$ cat config.mk
export PLATFORM = ihp-sg13g2
export DESIGN_NAME = pipe_hazard_ctrl_flat
export DESIGN_NICKNAME = d
export VERILOG_FILES = /design/src/rtl/pipe_hazard_ctrl_if.sv /design/src/rtl/pipe_hazard_ctrl.sv /design/src/flat_wrapper.sv
export SDC_FILE = /design/constraint.sdc
export NUM_CORES = 1
export LEC_CHECK = 0
export BUFFER_PORTS_ARGS = -buffer_cell sg13g2_buf_2
export CORE_MARGIN = 25
export CORE_UTILIZATION = 50
export CTS_BUF_LIST = sg13g2_buf_8 sg13g2_buf_16
export CTS_CLUSTER_SIZE = 8
export DETAILED_ROUTE_END_ITERATION = 10
export HOLD_SLACK_MARGIN = 0.15
export PLACE_DENSITY = 0.77
export RECOVER_POWER = 100
export SYNTH_ARGS = -nofsm -noshare
export SYNTH_HDL_FRONTEND = slang
export SYNTH_SLANG_ARGS = --single-unit
$ cat constraint.sdc
create_clock -name clk -period 3.06 [get_ports clk]
set_clock_uncertainty 0.15 [all_clocks]
set_input_delay 0.153 -clock clk [delete_from_list [all_inputs] [get_ports clk]]
set_output_delay 0.153 -clock clk [all_outputs]
set_load 0.01 [all_outputs]
$ cat src/rtl/pipe_hazard_ctrl_if.sv
`default_nettype none
// ============================================================================
//  Module      : pipe_hazard_ctrl_if
//  Description : Bundle between the 5-stage RV32 pipeline and its hazard /
//                redirect sequencer. The pipeline side (master) supplies the
//                stage register indices and write enables. The sequencer side
//                (slave) returns stall, flush and forwarding controls together
//                with its performance counters.
//  Revision    : 1.0  initial release
// ============================================================================
interface pipe_hazard_ctrl_if #(
    parameter int CNT_W = 32
);
    // ID-stage source operands
    logic [4:0]       id_rs1_i;
    logic [4:0]       id_rs2_i;
    logic             id_rs1_used_i;
    logic             id_rs2_used_i;
    // In-flight destinations
    logic [4:0]       ex_rd_i;
    logic             ex_rf_we_i;
    logic             ex_is_load_i;
    logic [4:0]       mem_rd_i;
    logic             mem_rf_we_i;
    logic [4:0]       wb_rd_i;
    logic             wb_rf_we_i;
    // Control-flow redirect resolved in EX
    logic             ex_redirect_i;
    // Sequencer controls
    logic             pc_stall_o;
    logic             ifid_stall_o;
    logic             ifid_flush_o;
    logic             idex_flush_o;
    logic [1:0]       fwd_a_sel_o;
    logic [1:0]       fwd_b_sel_o;
    // Performance counters
    logic [CNT_W-1:0] stall_cnt_o;
    logic [CNT_W-1:0] flush_cnt_o;

    modport master (
        output id_rs1_i, id_rs2_i, id_rs1_used_i, id_rs2_used_i,
        output ex_rd_i, ex_rf_we_i, ex_is_load_i,
        output mem_rd_i, mem_rf_we_i, wb_rd_i, wb_rf_we_i,
        output ex_redirect_i,
        input  pc_stall_o, ifid_stall_o, ifid_flush_o, idex_flush_o,
        input  fwd_a_sel_o, fwd_b_sel_o,
        input  stall_cnt_o, flush_cnt_o
    );

    modport slave (
        input  id_rs1_i, id_rs2_i, id_rs1_used_i, id_rs2_used_i,
        input  ex_rd_i, ex_rf_we_i, ex_is_load_i,
        input  mem_rd_i, mem_rf_we_i, wb_rd_i, wb_rf_we_i,
        input  ex_redirect_i,
        output pc_stall_o, ifid_stall_o, ifid_flush_o, idex_flush_o,
        output fwd_a_sel_o, fwd_b_sel_o,
        output stall_cnt_o, flush_cnt_o
    );
endinterface : pipe_hazard_ctrl_if
`default_nettype wire

$ cat src/rtl/pipe_hazard_ctrl.sv
`default_nettype none
// ============================================================================
//  Module      : pipe_hazard_ctrl
//  Description : Central sequencer for the IF/ID/EX/MEM/WB RV32 pipeline.
//                Detects RAW hazards between the ID sources and in-flight
//                destinations, stalls PC/IF_ID, flushes IF_ID/ID_EX on EX
//                redirects (RUN/FLUSH state machine), optionally drives the
//                operand forwarding selects, and keeps saturating stall/flush
//                performance counters.
//  Options     : FORWARD_EN (macro) - enables operand forwarding; only a
//                load-use dependency then stalls.
//  Revision    : 1.0  initial release
// ============================================================================
module pipe_hazard_ctrl #(
    parameter int FLUSH_CYC = 1,   // IF_ID squash length after a redirect (1..3)
    parameter int RF_BYPASS = 1,   // 1: write-first RF hides the WB-stage match
    parameter int CNT_W     = 32   // performance counter width
) (
    input  logic               clk,
    input  logic               rst,
    pipe_hazard_ctrl_if.slave  hz
);

    // ------------------------------------------------------------------
    // Constants
    // ------------------------------------------------------------------
    localparam logic [0:0]       S_RUN          = 1'b0;
    localparam logic [0:0]       S_FLUSH        = 1'b1;
    localparam logic [1:0]       C_FLUSH_RELOAD = 2'(FLUSH_CYC - 1);
    localparam logic             C_MULTI_FLUSH  = (FLUSH_CYC > 1);
    localparam logic             C_WB_VISIBLE   = (RF_BYPASS == 0);
    localparam logic [CNT_W-1:0] C_CNT_MAX      = {CNT_W{1'b1}};
    localparam logic [CNT_W-1:0] C_CNT_ONE      = {{(CNT_W-1){1'b0}}, 1'b1};

    localparam logic [1:0]       C_FWD_RF       = 2'd0;
    localparam logic [1:0]       C_FWD_MEM      = 2'd1;
    localparam logic [1:0]       C_FWD_WB       = 2'd2;

    // A read of a written register; x0 is hard-wired and never conflicts.
    function automatic logic f_match(
        input logic [4:0] rs,
        input logic       rs_used,
        input logic [4:0] rd,
        input logic       we
    );
        return we && (rd != 5'd0) && (rs == rd) && rs_used;
    endfunction

    // ------------------------------------------------------------------
    // Per-stage source/destination matches
    // ------------------------------------------------------------------
    logic w_rs1_ex;
    logic w_rs2_ex;
    logic w_rs1_mem;
    logic w_rs2_mem;
    logic w_rs1_wb;
    logic w_rs2_wb;

    assign w_rs1_ex  = f_match(hz.id_rs1_i, hz.id_rs1_used_i, hz.ex_rd_i,  hz.ex_rf_we_i);
    assign w_rs2_ex  = f_match(hz.id_rs2_i, hz.id_rs2_used_i, hz.ex_rd_i,  hz.ex_rf_we_i);
    assign w_rs1_mem = f_match(hz.id_rs1_i, hz.id_rs1_used_i, hz.mem_rd_i, hz.mem_rf_we_i);
    assign w_rs2_mem = f_match(hz.id_rs2_i, hz.id_rs2_used_i, hz.mem_rd_i, hz.mem_rf_we_i);
    assign w_rs1_wb  = f_match(hz.id_rs1_i, hz.id_rs1_used_i, hz.wb_rd_i,  hz.wb_rf_we_i);
    assign w_rs2_wb  = f_match(hz.id_rs2_i, hz.id_rs2_used_i, hz.wb_rd_i,  hz.wb_rf_we_i);

    logic       w_hazard;
    logic [1:0] w_fwd_a;
    logic [1:0] w_fwd_b;

`ifdef FORWARD_EN
    // Results from MEM and WB can be bypassed; only a load in EX has no
    // value yet, so that is the single case that must stall for one cycle.
    assign w_hazard = hz.ex_is_load_i && (w_rs1_ex || w_rs2_ex);

    // Operand source select; the younger MEM result wins over WB.
    always_comb begin
        w_fwd_a = C_FWD_RF;
        w_fwd_b = C_FWD_RF;
        if (w_rs1_mem) begin
            w_fwd_a = C_FWD_MEM;
        end else if (w_rs1_wb && C_WB_VISIBLE) begin
            w_fwd_a = C_FWD_WB;
        end
        if (w_rs2_mem) begin
            w_fwd_b = C_FWD_MEM;
        end else if (w_rs2_wb && C_WB_VISIBLE) begin
            w_fwd_b = C_FWD_WB;
        end
    end
`else
    // Without bypass paths every in-flight writer of a source must drain.
    // A write-first RF makes the WB-stage writer visible to ID already.
    assign w_hazard = w_rs1_ex  || w_rs2_ex  ||
                      w_rs1_mem || w_rs2_mem ||
                      (C_WB_VISIBLE && (w_rs1_wb || w_rs2_wb));
    assign w_fwd_a  = C_FWD_RF;
    assign w_fwd_b  = C_FWD_RF;

    // The load flag only matters when forwarding is available.
    logic w_unused_load;
    assign w_unused_load = hz.ex_is_load_i;
`endif

    // ------------------------------------------------------------------
    // Redirect / stall state machine
    // ------------------------------------------------------------------
    logic [0:0] r_state_q;
    logic [0:0] w_state_d;
    logic [1:0] r_flush_left_q;
    logic [1:0] w_flush_left_d;

    logic       w_pc_stall;
    logic       w_ifid_stall;
    logic       w_ifid_flush;
    logic       w_idex_flush;
    logic       w_redirect_acc;

    // Next-state and same-cycle control decode; redirect outranks any stall.
    always_comb begin
        w_state_d      = r_state_q;
        w_flush_left_d = r_flush_left_q;
        w_pc_stall     = 1'b0;
        w_ifid_stall   = 1'b0;
        w_ifid_flush   = 1'b0;
        w_idex_flush   = 1'b0;
        w_redirect_acc = 1'b0;

        case (r_state_q)
            S_RUN: begin
                if (hz.ex_redirect_i) begin
                    w_redirect_acc = 1'b1;
                    w_ifid_flush   = 1'b1;
                    w_idex_flush   = 1'b1;
                    if (C_MULTI_FLUSH) begin
                        w_state_d      = S_FLUSH;
                        w_flush_left_d = C_FLUSH_RELOAD;
                    end
                end else if (w_hazard) begin
                    // Hold PC and IF_ID, insert a bubble into ID_EX.
                    w_pc_stall   = 1'b1;
                    w_ifid_stall = 1'b1;
                    w_idex_flush = 1'b1;
                end
            end

            S_FLUSH: begin
                // IF_ID still holds wrong-path fetches; their hazards are moot.
                w_ifid_flush = 1'b1;
                if (hz.ex_redirect_i) begin
                    w_redirect_acc = 1'b1;
                    w_idex_flush   = 1'b1;
                    w_flush_left_d = C_FLUSH_RELOAD;
                end else if (r_flush_left_q <= 2'd1) begin
                    w_state_d      = S_RUN;
                    w_flush_left_d = 2'd0;
                end else begin
                    w_flush_left_d = r_flush_left_q - 2'd1;
                end
            end

            default: begin
                w_state_d      = S_RUN;
                w_flush_left_d = 2'd0;
            end
        endcase
    end

    // State and flush countdown registers.
    always_ff @(posedge clk or posedge rst) begin
        if (rst) begin
            r_state_q      <= S_RUN;
            r_flush_left_q <= 2'd0;
        end else begin
            r_state_q      <= w_state_d;
            r_flush_left_q <= w_flush_left_d;
        end
    end

    // ------------------------------------------------------------------
    // Saturating performance counters
    // ------------------------------------------------------------------
    logic [CNT_W-1:0] r_stall_cnt_q;
    logic [CNT_W-1:0] r_flush_cnt_q;

    // Count stalled cycles and accepted redirects, sticking at all-ones.
    always_ff @(posedge clk or posedge rst) begin
        if (rst) begin
            r_stall_cnt_q <= {CNT_W{1'b0}};
            r_flush_cnt_q <= {CNT_W{1'b0}};
        end else begin
            if (w_pc_stall && (r_stall_cnt_q != C_CNT_MAX)) begin
                r_stall_cnt_q <= r_stall_cnt_q + C_CNT_ONE;
            end
            if (w_redirect_acc && (r_flush_cnt_q != C_CNT_MAX)) begin
                r_flush_cnt_q <= r_flush_cnt_q + C_CNT_ONE;
            end
        end
    end

    // ------------------------------------------------------------------
    // Outputs
    // ------------------------------------------------------------------
    assign hz.pc_stall_o   = w_pc_stall;
    assign hz.ifid_stall_o = w_ifid_stall;
    assign hz.ifid_flush_o = w_ifid_flush;
    assign hz.idex_flush_o = w_idex_flush;
    assign hz.fwd_a_sel_o  = w_fwd_a;
    assign hz.fwd_b_sel_o  = w_fwd_b;
    assign hz.stall_cnt_o  = r_stall_cnt_q;
    assign hz.flush_cnt_o  = r_flush_cnt_q;

endmodule : pipe_hazard_ctrl
`default_nettype wire

$ cat src/flat_wrapper.sv
// flat-port wrapper written by rule: the top's interface ports become plain ports
module pipe_hazard_ctrl_flat 
#(
    parameter int FLUSH_CYC = 1,                                                 
    parameter int RF_BYPASS = 1,                                                
    parameter int CNT_W     = 32                               
)
  (clk, rst, hz_id_rs1_i, hz_id_rs2_i, hz_id_rs1_used_i, hz_id_rs2_used_i, hz_ex_rd_i, hz_ex_rf_we_i, hz_ex_is_load_i, hz_mem_rd_i, hz_mem_rf_we_i, hz_wb_rd_i, hz_wb_rf_we_i, hz_ex_redirect_i, hz_pc_stall_o, hz_ifid_stall_o, hz_ifid_flush_o, hz_idex_flush_o, hz_fwd_a_sel_o, hz_fwd_b_sel_o, hz_stall_cnt_o, hz_flush_cnt_o);
  pipe_hazard_ctrl_if #(.CNT_W(CNT_W)) hz_i ();
  input  logic clk;
  input  logic rst;
  input wire logic [$bits(hz_i.id_rs1_i)-1:0] hz_id_rs1_i;
  input wire logic [$bits(hz_i.id_rs2_i)-1:0] hz_id_rs2_i;
  input wire logic [$bits(hz_i.id_rs1_used_i)-1:0] hz_id_rs1_used_i;
  input wire logic [$bits(hz_i.id_rs2_used_i)-1:0] hz_id_rs2_used_i;
  input wire logic [$bits(hz_i.ex_rd_i)-1:0] hz_ex_rd_i;
  input wire logic [$bits(hz_i.ex_rf_we_i)-1:0] hz_ex_rf_we_i;
  input wire logic [$bits(hz_i.ex_is_load_i)-1:0] hz_ex_is_load_i;
  input wire logic [$bits(hz_i.mem_rd_i)-1:0] hz_mem_rd_i;
  input wire logic [$bits(hz_i.mem_rf_we_i)-1:0] hz_mem_rf_we_i;
  input wire logic [$bits(hz_i.wb_rd_i)-1:0] hz_wb_rd_i;
  input wire logic [$bits(hz_i.wb_rf_we_i)-1:0] hz_wb_rf_we_i;
  input wire logic [$bits(hz_i.ex_redirect_i)-1:0] hz_ex_redirect_i;
  output wire logic [$bits(hz_i.pc_stall_o)-1:0] hz_pc_stall_o;
  output wire logic [$bits(hz_i.ifid_stall_o)-1:0] hz_ifid_stall_o;
  output wire logic [$bits(hz_i.ifid_flush_o)-1:0] hz_ifid_flush_o;
  output wire logic [$bits(hz_i.idex_flush_o)-1:0] hz_idex_flush_o;
  output wire logic [$bits(hz_i.fwd_a_sel_o)-1:0] hz_fwd_a_sel_o;
  output wire logic [$bits(hz_i.fwd_b_sel_o)-1:0] hz_fwd_b_sel_o;
  output wire logic [$bits(hz_i.stall_cnt_o)-1:0] hz_stall_cnt_o;
  output wire logic [$bits(hz_i.flush_cnt_o)-1:0] hz_flush_cnt_o;
  assign hz_i.id_rs1_i = hz_id_rs1_i;
  assign hz_i.id_rs2_i = hz_id_rs2_i;
  assign hz_i.id_rs1_used_i = hz_id_rs1_used_i;
  assign hz_i.id_rs2_used_i = hz_id_rs2_used_i;
  assign hz_i.ex_rd_i = hz_ex_rd_i;
  assign hz_i.ex_rf_we_i = hz_ex_rf_we_i;
  assign hz_i.ex_is_load_i = hz_ex_is_load_i;
  assign hz_i.mem_rd_i = hz_mem_rd_i;
  assign hz_i.mem_rf_we_i = hz_mem_rf_we_i;
  assign hz_i.wb_rd_i = hz_wb_rd_i;
  assign hz_i.wb_rf_we_i = hz_wb_rf_we_i;
  assign hz_i.ex_redirect_i = hz_ex_redirect_i;
  assign hz_pc_stall_o = hz_i.pc_stall_o;
  assign hz_ifid_stall_o = hz_i.ifid_stall_o;
  assign hz_ifid_flush_o = hz_i.ifid_flush_o;
  assign hz_idex_flush_o = hz_i.idex_flush_o;
  assign hz_fwd_a_sel_o = hz_i.fwd_a_sel_o;
  assign hz_fwd_b_sel_o = hz_i.fwd_b_sel_o;
  assign hz_stall_cnt_o = hz_i.stall_cnt_o;
  assign hz_flush_cnt_o = hz_i.flush_cnt_o;
  pipe_hazard_ctrl #(.FLUSH_CYC(FLUSH_CYC), .RF_BYPASS(RF_BYPASS), .CNT_W(CNT_W)) u_core (.clk(clk), .rst(rst), .hz(hz_i));
endmodule
==> results of run 1 <==
-- registers in the layout, indices dropped and copies added, names as in the netlist --
register,cells
u_core.r_state_q,1
u_core.hz.stall_cnt_o,32
u_core.hz.flush_cnt_o,32
u_core.r_flush_left_q,2
-- routing by layer --
metal,wire length [um],part of all wire (%),vias up,GRT usage [%]
Metal4,271,2.0,0,0.01704
Metal2,7507,56,1396,18.40
Metal3,5653,42,55,10.31
Metal5,0,0,-,0
Metal1,-,-,1571,-
-- Yosys cell counts (all sizes together), types with 5 or more instances --
master / number
a21oi: 8
and2: 12
and3: 8
and4: 5
buf: 16
dfrbpq: 67
inv: 32
mux2: 5
nand2: 24
nand3: 16
nand4: 19
nor2: 14
nor3: 26
nor4: 18
o21ai: 6
or2: 7
xnor2: 23
xor2: 44
-- critical path, cell delays in order (launching register included) --
cell and delay (ps):
dfrbpq_1 220, nand4_1 180, nor2_1 150, and4_1 310
nand4_1 300, nor2_1 180, buf_1 210, nor4_1 90
xor2_1 120
-- through the flow --
stage	worst slack, ps	hold slack [ps]	total power [W]	instances
2_1_floorplan	1347	116.7	0.001423	368
3_3_place_gp	1074	127.5	0.001524	468
3_5_place_dp	1021	126.5	0.001532	468
4_1_cts	1039	150.3	0.002660	506
5_1_grt	810.4	161.6	0.002708	506
6_report	1029	144.4	0.002620	506
-- area by class of cell --
class | instances | area share, %
timing repair buffer | 124 | 12.54
clock inverter | 13 | 0.8737
tie | 4 | 0.3584
multi-input combinational | 249 | 34.30
inverter | 32 | 2.151
clock buffer | 17 | 9.252
sequential | 67 | 40.52
-- power by group --
group	internal (W)	switching (W)	total (W)
registers	0.00127	0.0000475	0.00132
logic	0.0000863	0.000108	0.000195
clock network	0.000793	0.000315	0.00111
total	0.00215	0.000470	0.00262
-- cells in the final DEF (no fill, tap or decap), types with 16 or more instances in the layout --
cell type / instances
buf_1: 92
buf_16: 16
buf_2: 24
dfrbpq_1: 67
inv_1: 45
nand2_1: 24
nand3_1: 16
nand4_1: 19
nor3_1: 25
nor4_1: 18
xnor2_1: 23
xor2_1: 44
-- kinds of logic (layout without fill, tap and decap cells) --
| group | Yosys count | after routing | share of synthesized area [%] |
|---|---|---|---|
| AOI/OAI and AO/OA | 25 | 25 | 4.099 |
| xor gates and xnor gates | 67 | 67 | 14.96 |
| and+or+nand+nor | 152 | 152 | 23.61 |
| other | 1 | 4 | 0.1116 |
| buffers and inverters | 48 | 186 | 5.357 |
| DFF | 67 | 67 | 50.48 |
| muxes | 5 | 5 | 1.395 |
-- what timing repair did --
item                      4_1_cts  5_1_grt
hold buffers                    8        0
setup buffers                   0        0
hold endpoints to repair       17        0
-- worst max-delay path by stage --
stage,start,endpoint,depth (start not counted)
floorplan,u_core.hz.stall_cnt_o[1],u_core.hz.stall_cnt_o[5],9
global placement,hz_ex_rd_i[2],u_core.hz.stall_cnt_o[24],11
detailed placement,hz_mem_rd_i[3],u_core.hz.stall_cnt_o[24],11
CTS,u_core.hz.stall_cnt_o[1],u_core.hz.stall_cnt_o[11],8
global route,u_core.hz.stall_cnt_o[1],u_core.hz.stall_cnt_o[14],8
finish,u_core.hz.stall_cnt_o[1],u_core.hz.stall_cnt_o[14],8
==> results.txt, run 1 <==
Status: complete, but fails checks
Failing checks: fanout limit
CP Capture Type: register
Post-synth cell types: 31
GR Util All Layers: 6.951%
Hold_sp: u_core.hz.flush_cnt_o[21]
Max-fanout violation count: 1
Proportion of layout cells with a drive suffix above 1: 8.300%
Fin Setup TNS: 0 ps
Iter 0 DRT Violations: 135
Largest net degree at the start of global routing: 17
Initial Util: 52.37%
Reg area: 0.003282 mm^2
Share of the synthesized area in the top cell type: 50.48%
Initial antenna violation count: 0
RSZ-0062 raised after global routing: no
Routability Congestion: 0.5903
Slew Limit Fails: 0
Cts repair resizes: 0
CP Max Fanout: 8
Ports: 106
DRC: 0
Initial DRT Pass Iterations: 4
Placed cell areas: 0.007363 mm^2
Worst r2r path cells: 8
Core Rows: 29
CTS H-tree depth: 4
Yosys top cell by area: dfrbpq_1
Tapcells: 0
Period minus WS final: 2031 ps
# diodes: 0
R2R Setup Slk: 1030 ps
Main synth FF type: dfrbpq_1
Yosys reg bits: 67
Chip Height: 164.0 um
WHS Path Cells: 1
Final Hold Fails: 0
Mapped Cells: 365
CORE AREA: 0.01242 mm^2
Vias in the first global route: 3083
# fillers: 620
Final period util: 66.38%
CTS tree: built
Routed len/inst: 26.54 um
Clk buf depth: 2
Global route total overflow: 0
Multi-input gate area: 0.002778 mm^2
Area growth, synth to finish: 24.55%
Worst-Margin Slew: 417.2 ps
First-pass GRT wire length: 20710 um
Routed Antenna Nets: 0
Final setup vio count: 0
Max-cap violations: 0
Core Util, Final: 65.23%
Hold EP: u_core.hz.flush_cnt_o[21]
Total CTS buffers: 17
DR vias: 3022
Crit Reg-Reg Endpoint: u_core.hz.stall_cnt_o[14]
Clock slew at reported path FFs: 30 ps
Root Driver: buf_8
Skew-Pair Late Insertion Delay: 290 ps
Post-route cell area: 0.008099 mm^2
Total Wirelength: 13430 um
WS Path Type: register to register
Max Fclk: 492.3 MHz
PD cells: 323.5 mW/mm^2
DIE WIDTH: 164.0 um
Peak supply drop: 0.009399 V
Worst EP required: 3060 ps
CP Launch Type: register
I/O Buffers: 94
Via density per instance: 5.972
Worst min path class: register to register
Die area: 0.02691 mm^2
Crit path DAT: 2030 ps
Clk sinks: 67
Top cells by area, synth: dfrbpq_1 50%, xor2_1 9.8%, xnor2_1 5.1%
Syn. warnings: 1
Static Leak: 320.5 nW
Avg Inst Size Synth: 17.82 um^2
FF-to-FF Start: u_core.hz.stall_cnt_o[1]
Slew headroom: 83.36%
Register area share after synthesis: 50.48%
Synthesized cell area: 0.006503 mm^2
DP Wirelength: 10480 um
Final nets: 529
Note: power is estimated with default switching activity, not from simulation.
==> run 2, diff against run 1 <==
- clock period: 3.06 -> 1.9 ns (I/O delays scaled with it)
==> results.txt, run 2 (synthesis gave the netlist of run 1 again) <==
Most frequent cells in the layout: 95 x buf_1, 67 x dfrbpq_1, 45 x inv_1
Metal4 wire len: 264 um (-2.6%)
CP Launch Type: register
Period minus WS final: 1719 ps (-311.8 ps)
Skew-Pair Late Insertion Delay: 290 ps (about the same)
Peak supply drop: 0.004998 V (-47%)
Routed Antenna Nets: 0 (unchanged)
Routed Metal3 length: 5737 um (+1.5%)
Initial DRT Pass Iterations: 4 (unchanged)
Post-route cell area: 0.008315 mm^2 (+2.7%)
Core Rows: 29 (unchanged)
I/O Buffers: 94 (unchanged)
DIE WIDTH: 164.0 um (unchanged)
Largest stage delay, worst path: 230 ps (-80 ps)
Worst r2r path cells: 8 (unchanged)
WL Metal2: 6776 um (-9.7%)
Chip Height: 164.0 um (unchanged)
Metal3 Use GR: 10.55% (+0.24 points)
RSZ-0062 raised after global routing: no
Hold_sp: u_core.hz.stall_cnt_o[3]
Grt Metal2 use: 17.16% (-1.2 points)
CTS H-tree depth: 4 (unchanged)
CORE AREA: 0.01242 mm^2 (unchanged)
DRC: 0 (unchanged)
WHS Path Cells: 1 (unchanged)
Routed len/inst: 24.72 um (-6.9%)
Final nets: 540 (+2.1%)
Global route total overflow: 0 (unchanged)
Max-fanout violation count: 1 (unchanged)
Final Hold Fails: 0 (unchanged)
Final setup vio count: 0 (unchanged)
CP Capture Type: register
Worst-Margin Slew: 304.5 ps (-112.7 ps)
Crit path DAT: 1730 ps (-300 ps)
Routability Congestion: 0.5920 (+0.29%)
Proportion of layout cells with a drive suffix above 1: 11.41% (+3.1 points)
R2R Setup Slk: 180 ps (-850 ps)
Slew Limit Fails: 0 (unchanged)
Clk buf depth: 2 (unchanged)
Worst EP required: 1910 ps (-1150 ps)
PD cells: 505.7 mW/mm^2 (+56%)
DP Wirelength: 10320 um (-1.6%)
Final period util: 90.49% (+24 points)
CP dominant cell by count: nand4_1
Clock slew at reported path FFs: 30 ps (about the same)
Clk sinks: 67 (unchanged)
DR vias: 2955 (-2.2%)
CP Max Fanout: 7 (-1)
FF-to-FF Start: u_core.hz.stall_cnt_o[10]
Max Fclk: 581.6 MHz (+18%)
# diodes: 0 (unchanged)
Worst min path class: register to register
Via density per instance: 5.716 (-4.3%)
CTS tree: built
Total CTS buffers: 17 (unchanged)
Slowest-stage cell, CP: dfrbpq_1
Fin Setup TNS: 0 ps (unchanged)
Most common cell after layout, fill and taps aside: buf_1
Slew headroom: 87.86% (+4.5 points)
Hold EP: u_core.hz.stall_cnt_o[3]
Failing checks: fanout limit
First-pass GRT wire length: 20280 um (-2.1%)
Max-cap violations: 0 (unchanged)
Global routing usage on Metal4: 0% (-0.017 points)
Busiest grt layer: Metal2
Static Leak: 310.4 nW (-3.2%)
Ports: 106 (unchanged)
Iter 0 DRT Violations: 122 (-9.6%)
Status: complete, but fails checks
Initial antenna violation count: 0 (unchanged)
Largest net degree at the start of global routing: 17 (unchanged)
GR Util All Layers: 6.742% (-0.21 points)
Tapcells: 0 (unchanged)
Vias in the first global route: 3089 (+0.19%)
Area growth, synth to finish: 27.87%
Initial Util: 52.37% (unchanged)
Root Driver: buf_8
Crit Reg-Reg Endpoint: u_core.hz.stall_cnt_o[17]
Crit path cell chain: and4_1 -> nand4_1 -> nor3_1 -> nand4_1 -> nor2_2 -> buf_2 -> nor4_1 -> xor2_1
Placed cell areas: 0.007457 mm^2 (+1.3%)
Die area: 0.02691 mm^2 (unchanged)
Total Wirelength: 12780 um (-4.9%)
WS Path Type: register to register
run 2: power breakdown:
group	total, W	internal, W	switching (W)
Clock	0.00178	0.00128	0.000501
Sequential	0.00212	0.00205	0.0000722
Combinational	0.000309	0.000132	0.000177
run 2: routing by layer:
metal   vias to the layer above  share of wire, %
Metal1                     1600                 -
Metal2                     1304                53
Metal3                       51                45
Metal4                        0               2.1
Metal5                        -                 0
run 2: what timing repair did:
action | CTS | global route
gates resized for setup | 0 | 0
endpoints found under the hold margin | 24 | 0
hold buffers | 10 | 0
setup buffers | 0 | 0
run 2: worst max-delay path by stage:
stage	startpoint	to	slack (ps)	depth (start not counted)
global route	u_core.hz.stall_cnt_o[3]	u_core.hz.stall_cnt_o[8]	3	8
CTS	u_core.hz.stall_cnt_o[3]	u_core.hz.stall_cnt_o[8]	180	8
global placement	u_core.hz.stall_cnt_o[3]	u_core.hz.stall_cnt_o[18]	210	8
finish	u_core.hz.stall_cnt_o[10]	u_core.hz.stall_cnt_o[17]	180	8
floorplan	u_core.hz.stall_cnt_o[1]	u_core.hz.stall_cnt_o[5]	190	9
detailed placement	u_core.hz.stall_cnt_o[3]	u_core.hz.stall_cnt_o[17]	170	8
run 2: worst max-delay path, delay by kind of cell (launching register included):
kind	cells	cell delay (ps)
simple gates	6	960
flops	1	230
buf+inv	1	170
xor+xnor	1	100
run 2: final cells by class:
cell class	count	area [um^2]
multi-input combinational	249	2865
clock buffer	17	749.3
fill	608	4102
tie	4	29.03
sequential	67	3282
inverter	32	174.2
timing repair buffer	135	1145
clock inverter	13	70.76
run 2: metrics by stage:
| step | instances | total power [W] | util [%] | hold slack [ps] | worst slack (ps) |
|---|---|---|---|---|---|
| 3_3_place_gp | 477 | 0.002461 | 60.05 | 125.7 | 208.8 |
| 4_1_cts | 517 | 0.004266 | 67.97 | 151.2 | 177.5 |
| 6_report | 517 | 0.004205 | 66.96 | 140.9 | 180.7 |
| 2_1_floorplan | 368 | 0.002292 | - | 116.7 | 186.9 |
| 5_1_grt | 517 | 0.004347 | 66.96 | 159.3 | 3.216 |
| 3_5_place_dp | 477 | 0.002474 | 60.05 | 131.4 | 173.8 |
==> run 3, diff against run 2 <==
- CORE_UTILIZATION: 50 -> 40
- GPL_TIMING_DRIVEN: unset -> 0
- PLACE_DENSITY: 0.77 -> unset
==> results.txt, run 3 (synthesis gave the netlist of run 1 again) <==
Initial antenna violation count: 0 (unchanged)
Total Wirelength: 14450 um (+13%)
DIE WIDTH: 177.5 um (+8.2%)
Total CTS buffers: 17 (unchanged)
Routed Antenna Nets: 0 (unchanged)
Clk buf depth: 2 (unchanged)
Final period util: 94.14% (+3.7 points)
Max-cap violations: 0 (unchanged)
CORE AREA: 0.01581 mm^2 (+27%)
GR Util All Layers: 6.454% (-0.29 points)
Failing checks: fanout limit
Worst-Margin Slew: 319.8 ps (+15.38 ps)
Area growth, synth to finish: 30.75%
Crit path cell chain: nand4_1 -> nor2_2 -> and4_1 -> buf_8 -> nand4_1 -> nor2_2 -> buf_2 -> buf_8 -> buf_4 -> nor3_1 -> xor2_1
Status: complete, but fails checks
Die area: 0.03151 mm^2 (+17%)
Vias in the first global route: 3259 (+5.5%)
Routed len/inst: 27.11 um (+9.7%)
DP Wirelength: 11170 um (+8.3%)
Skew-Pair Late Insertion Delay: 290 ps (about the same)
CP Capture Type: register
Final nets: 556 (+3.0%)
PD cells: 502.8 mW/mm^2 (-0.57%)
Final setup vio count: 0 (unchanged)
WS Path Type: register to register
Max Fclk: 559.1 MHz (-3.9%)
Initial Util: 41.14% (-11 points)
Clk sinks: 67 (unchanged)
Largest net degree at the start of global routing: 17 (unchanged)
Worst min path class: register to register
Crit path DAT: 1800 ps (+70 ps)
Period minus WS final: 1789 ps (+69.40 ps)
DP Cell Count: 480 (+0.63%)
First-pass GRT wire length: 22690 um (+12%)
Core Rows: 33 (+14%)
I/O Buffers: 93 (-1.1%)
Final Hold Fails: 0 (unchanged)
Routability Congestion: 0.5891 (-0.49%)
Core Util, Final: 53.79% (-13 points)
DR vias: 3123 (+5.7%)
CTS H-tree depth: 4 (unchanged)
DRC: 0 (unchanged)
Clock slew at reported path FFs: 30 ps (about the same)
# diodes: 0 (unchanged)
Max-fanout violation count: 1 (unchanged)
RSZ-0062 raised after global routing: no
Global route total overflow: 0 (unchanged)
Root Driver: buf_8
Static Leak: 501.2 nW (+61%)
Via density per instance: 5.859 (+2.5%)
Placed cell areas: 0.007506 mm^2 (+0.66%)
Slowest-stage cell, CP: dfrbpq_1
Ports: 106 (unchanged)
Cell Count, Final, Fillers Out: 533 (+3.1%)
Largest stage delay, worst path: 200 ps (-30 ps)
CP Max Fanout: 8 (+1)
Peak supply drop: 0.008747 V (+75%)
Min Hold Slack: 134.8 ps (-6.115 ps)
Most frequent cells in the layout: 97 x buf_1, 62 x dfrbpq_1, 45 x inv_1
Slew headroom: 87.24% (-0.61 points)
Iter 0 DRT Violations: 167 (+37%)
Proportion of layout cells with a drive suffix above 1: 13.13% (+1.7 points)
Slew Limit Fails: 0 (unchanged)
CP Launch Type: register
Post-route cell area: 0.008502 mm^2 (+2.2%)
Chip Height: 177.5 um (+8.2%)
Tapcells: 0 (unchanged)
Worst EP required: 1920 ps (about the same)
Fin Setup TNS: 0 ps (unchanged)
Most common cell after layout, fill and taps aside: buf_1
Initial DRT Pass Iterations: 4 (unchanged)
CTS tree: built
==> run 3: cell types whose count changed in the layout (fill, tap and decap cells not counted), moves of 3 or more <==
| cell | before | now |
|---|---|---|
| nor4_2 | 5 | 2 |
| nor4_1 | 13 | 16 |
| buf_2 | 28 | 33 |
| dfrbpq_2 | 0 | 5 |
| dfrbpq_1 | 67 | 62 |
| dlygate4sd3_1 | 10 | 15 |
==> run 3: final cells by class <==
cell class | count | area, um^2
fillers | 932 | 7305
clock inverters | 13 | 70.76
repair buffers | 136 | 1196
inverters | 32 | 174.2
multi-input cells | 249 | 2825
tie cells | 4 | 29.03
plain buffers | 15 | 166.9
clock buffers | 17 | 749.3
flip-flops and latches | 67 | 3291
==> run 3: what timing repair did <==
| action | 4_1_cts | 5_1_grt |
|---|---|---|
| setup buffers | 4 | 5 |
| endpoints found under the setup margin | 20 | 26 |
| resized for setup | 1 | 12 |
| endpoints found under the hold margin | 14 | 1 |
| pin swaps | 3 | 7 |
| hold buffers | 14 | 1 |
==> run 3: report_power, final <==
part           switching, W  internal (W)
clock              0.000525       0.00128
combinational      0.000181      0.000164
sequential        0.0000746       0.00205
total              0.000781       0.00349
==> run 3: per-stage QoR <==
stage | worst slack (ps) | power (W)
after global placement | -247.3 | 0.002462
after floorplan | 186.9 | 0.002292
after detailed placement | -294.7 | 0.002474
after CTS | 1.326 | 0.004320
final | 111.3 | 0.004275
after global routing | 8.207 | 0.004420
==> run 3: worst paths after layout <==
check                      cells past startpoint                        end                     start  slack (ps)
max in group asynchronous                      6  u_core.hz.flush_cnt_o[26]                       rst         840
min in group asynchronous                      4  u_core.hz.stall_cnt_o[29]                       rst         190
min                                            1   u_core.hz.stall_cnt_o[1]  u_core.hz.stall_cnt_o[1]         130
max                                           11  u_core.hz.stall_cnt_o[10]  u_core.hz.stall_cnt_o[2]         110
min reg2reg                                    1   u_core.hz.stall_cnt_o[1]  u_core.hz.stall_cnt_o[1]         130
max reg2reg                                   11  u_core.hz.stall_cnt_o[10]  u_core.hz.stall_cnt_o[2]         110
==> run 3: per-layer routing <==
layer | wire length, um | track usage (%) | up-vias
Metal2 | 7897 | 16.47 | 1457
Metal1 | - | - | 1630
Metal3 | 6338 | 9.990 | 36
Metal5 | 0 | 0 | -
Metal4 | 213 | 0.08579 | 0
==> run 3: critical path: cells and delay by family (launching register included) <==
| family | cells | cell delay, ps |
|---|---|---|
| and+or+nand+nor | 6 | 810 |
| buffers and inverters | 4 | 390 |
| DFF | 1 | 200 |
| xor gates and xnor gates | 1 | 110 |
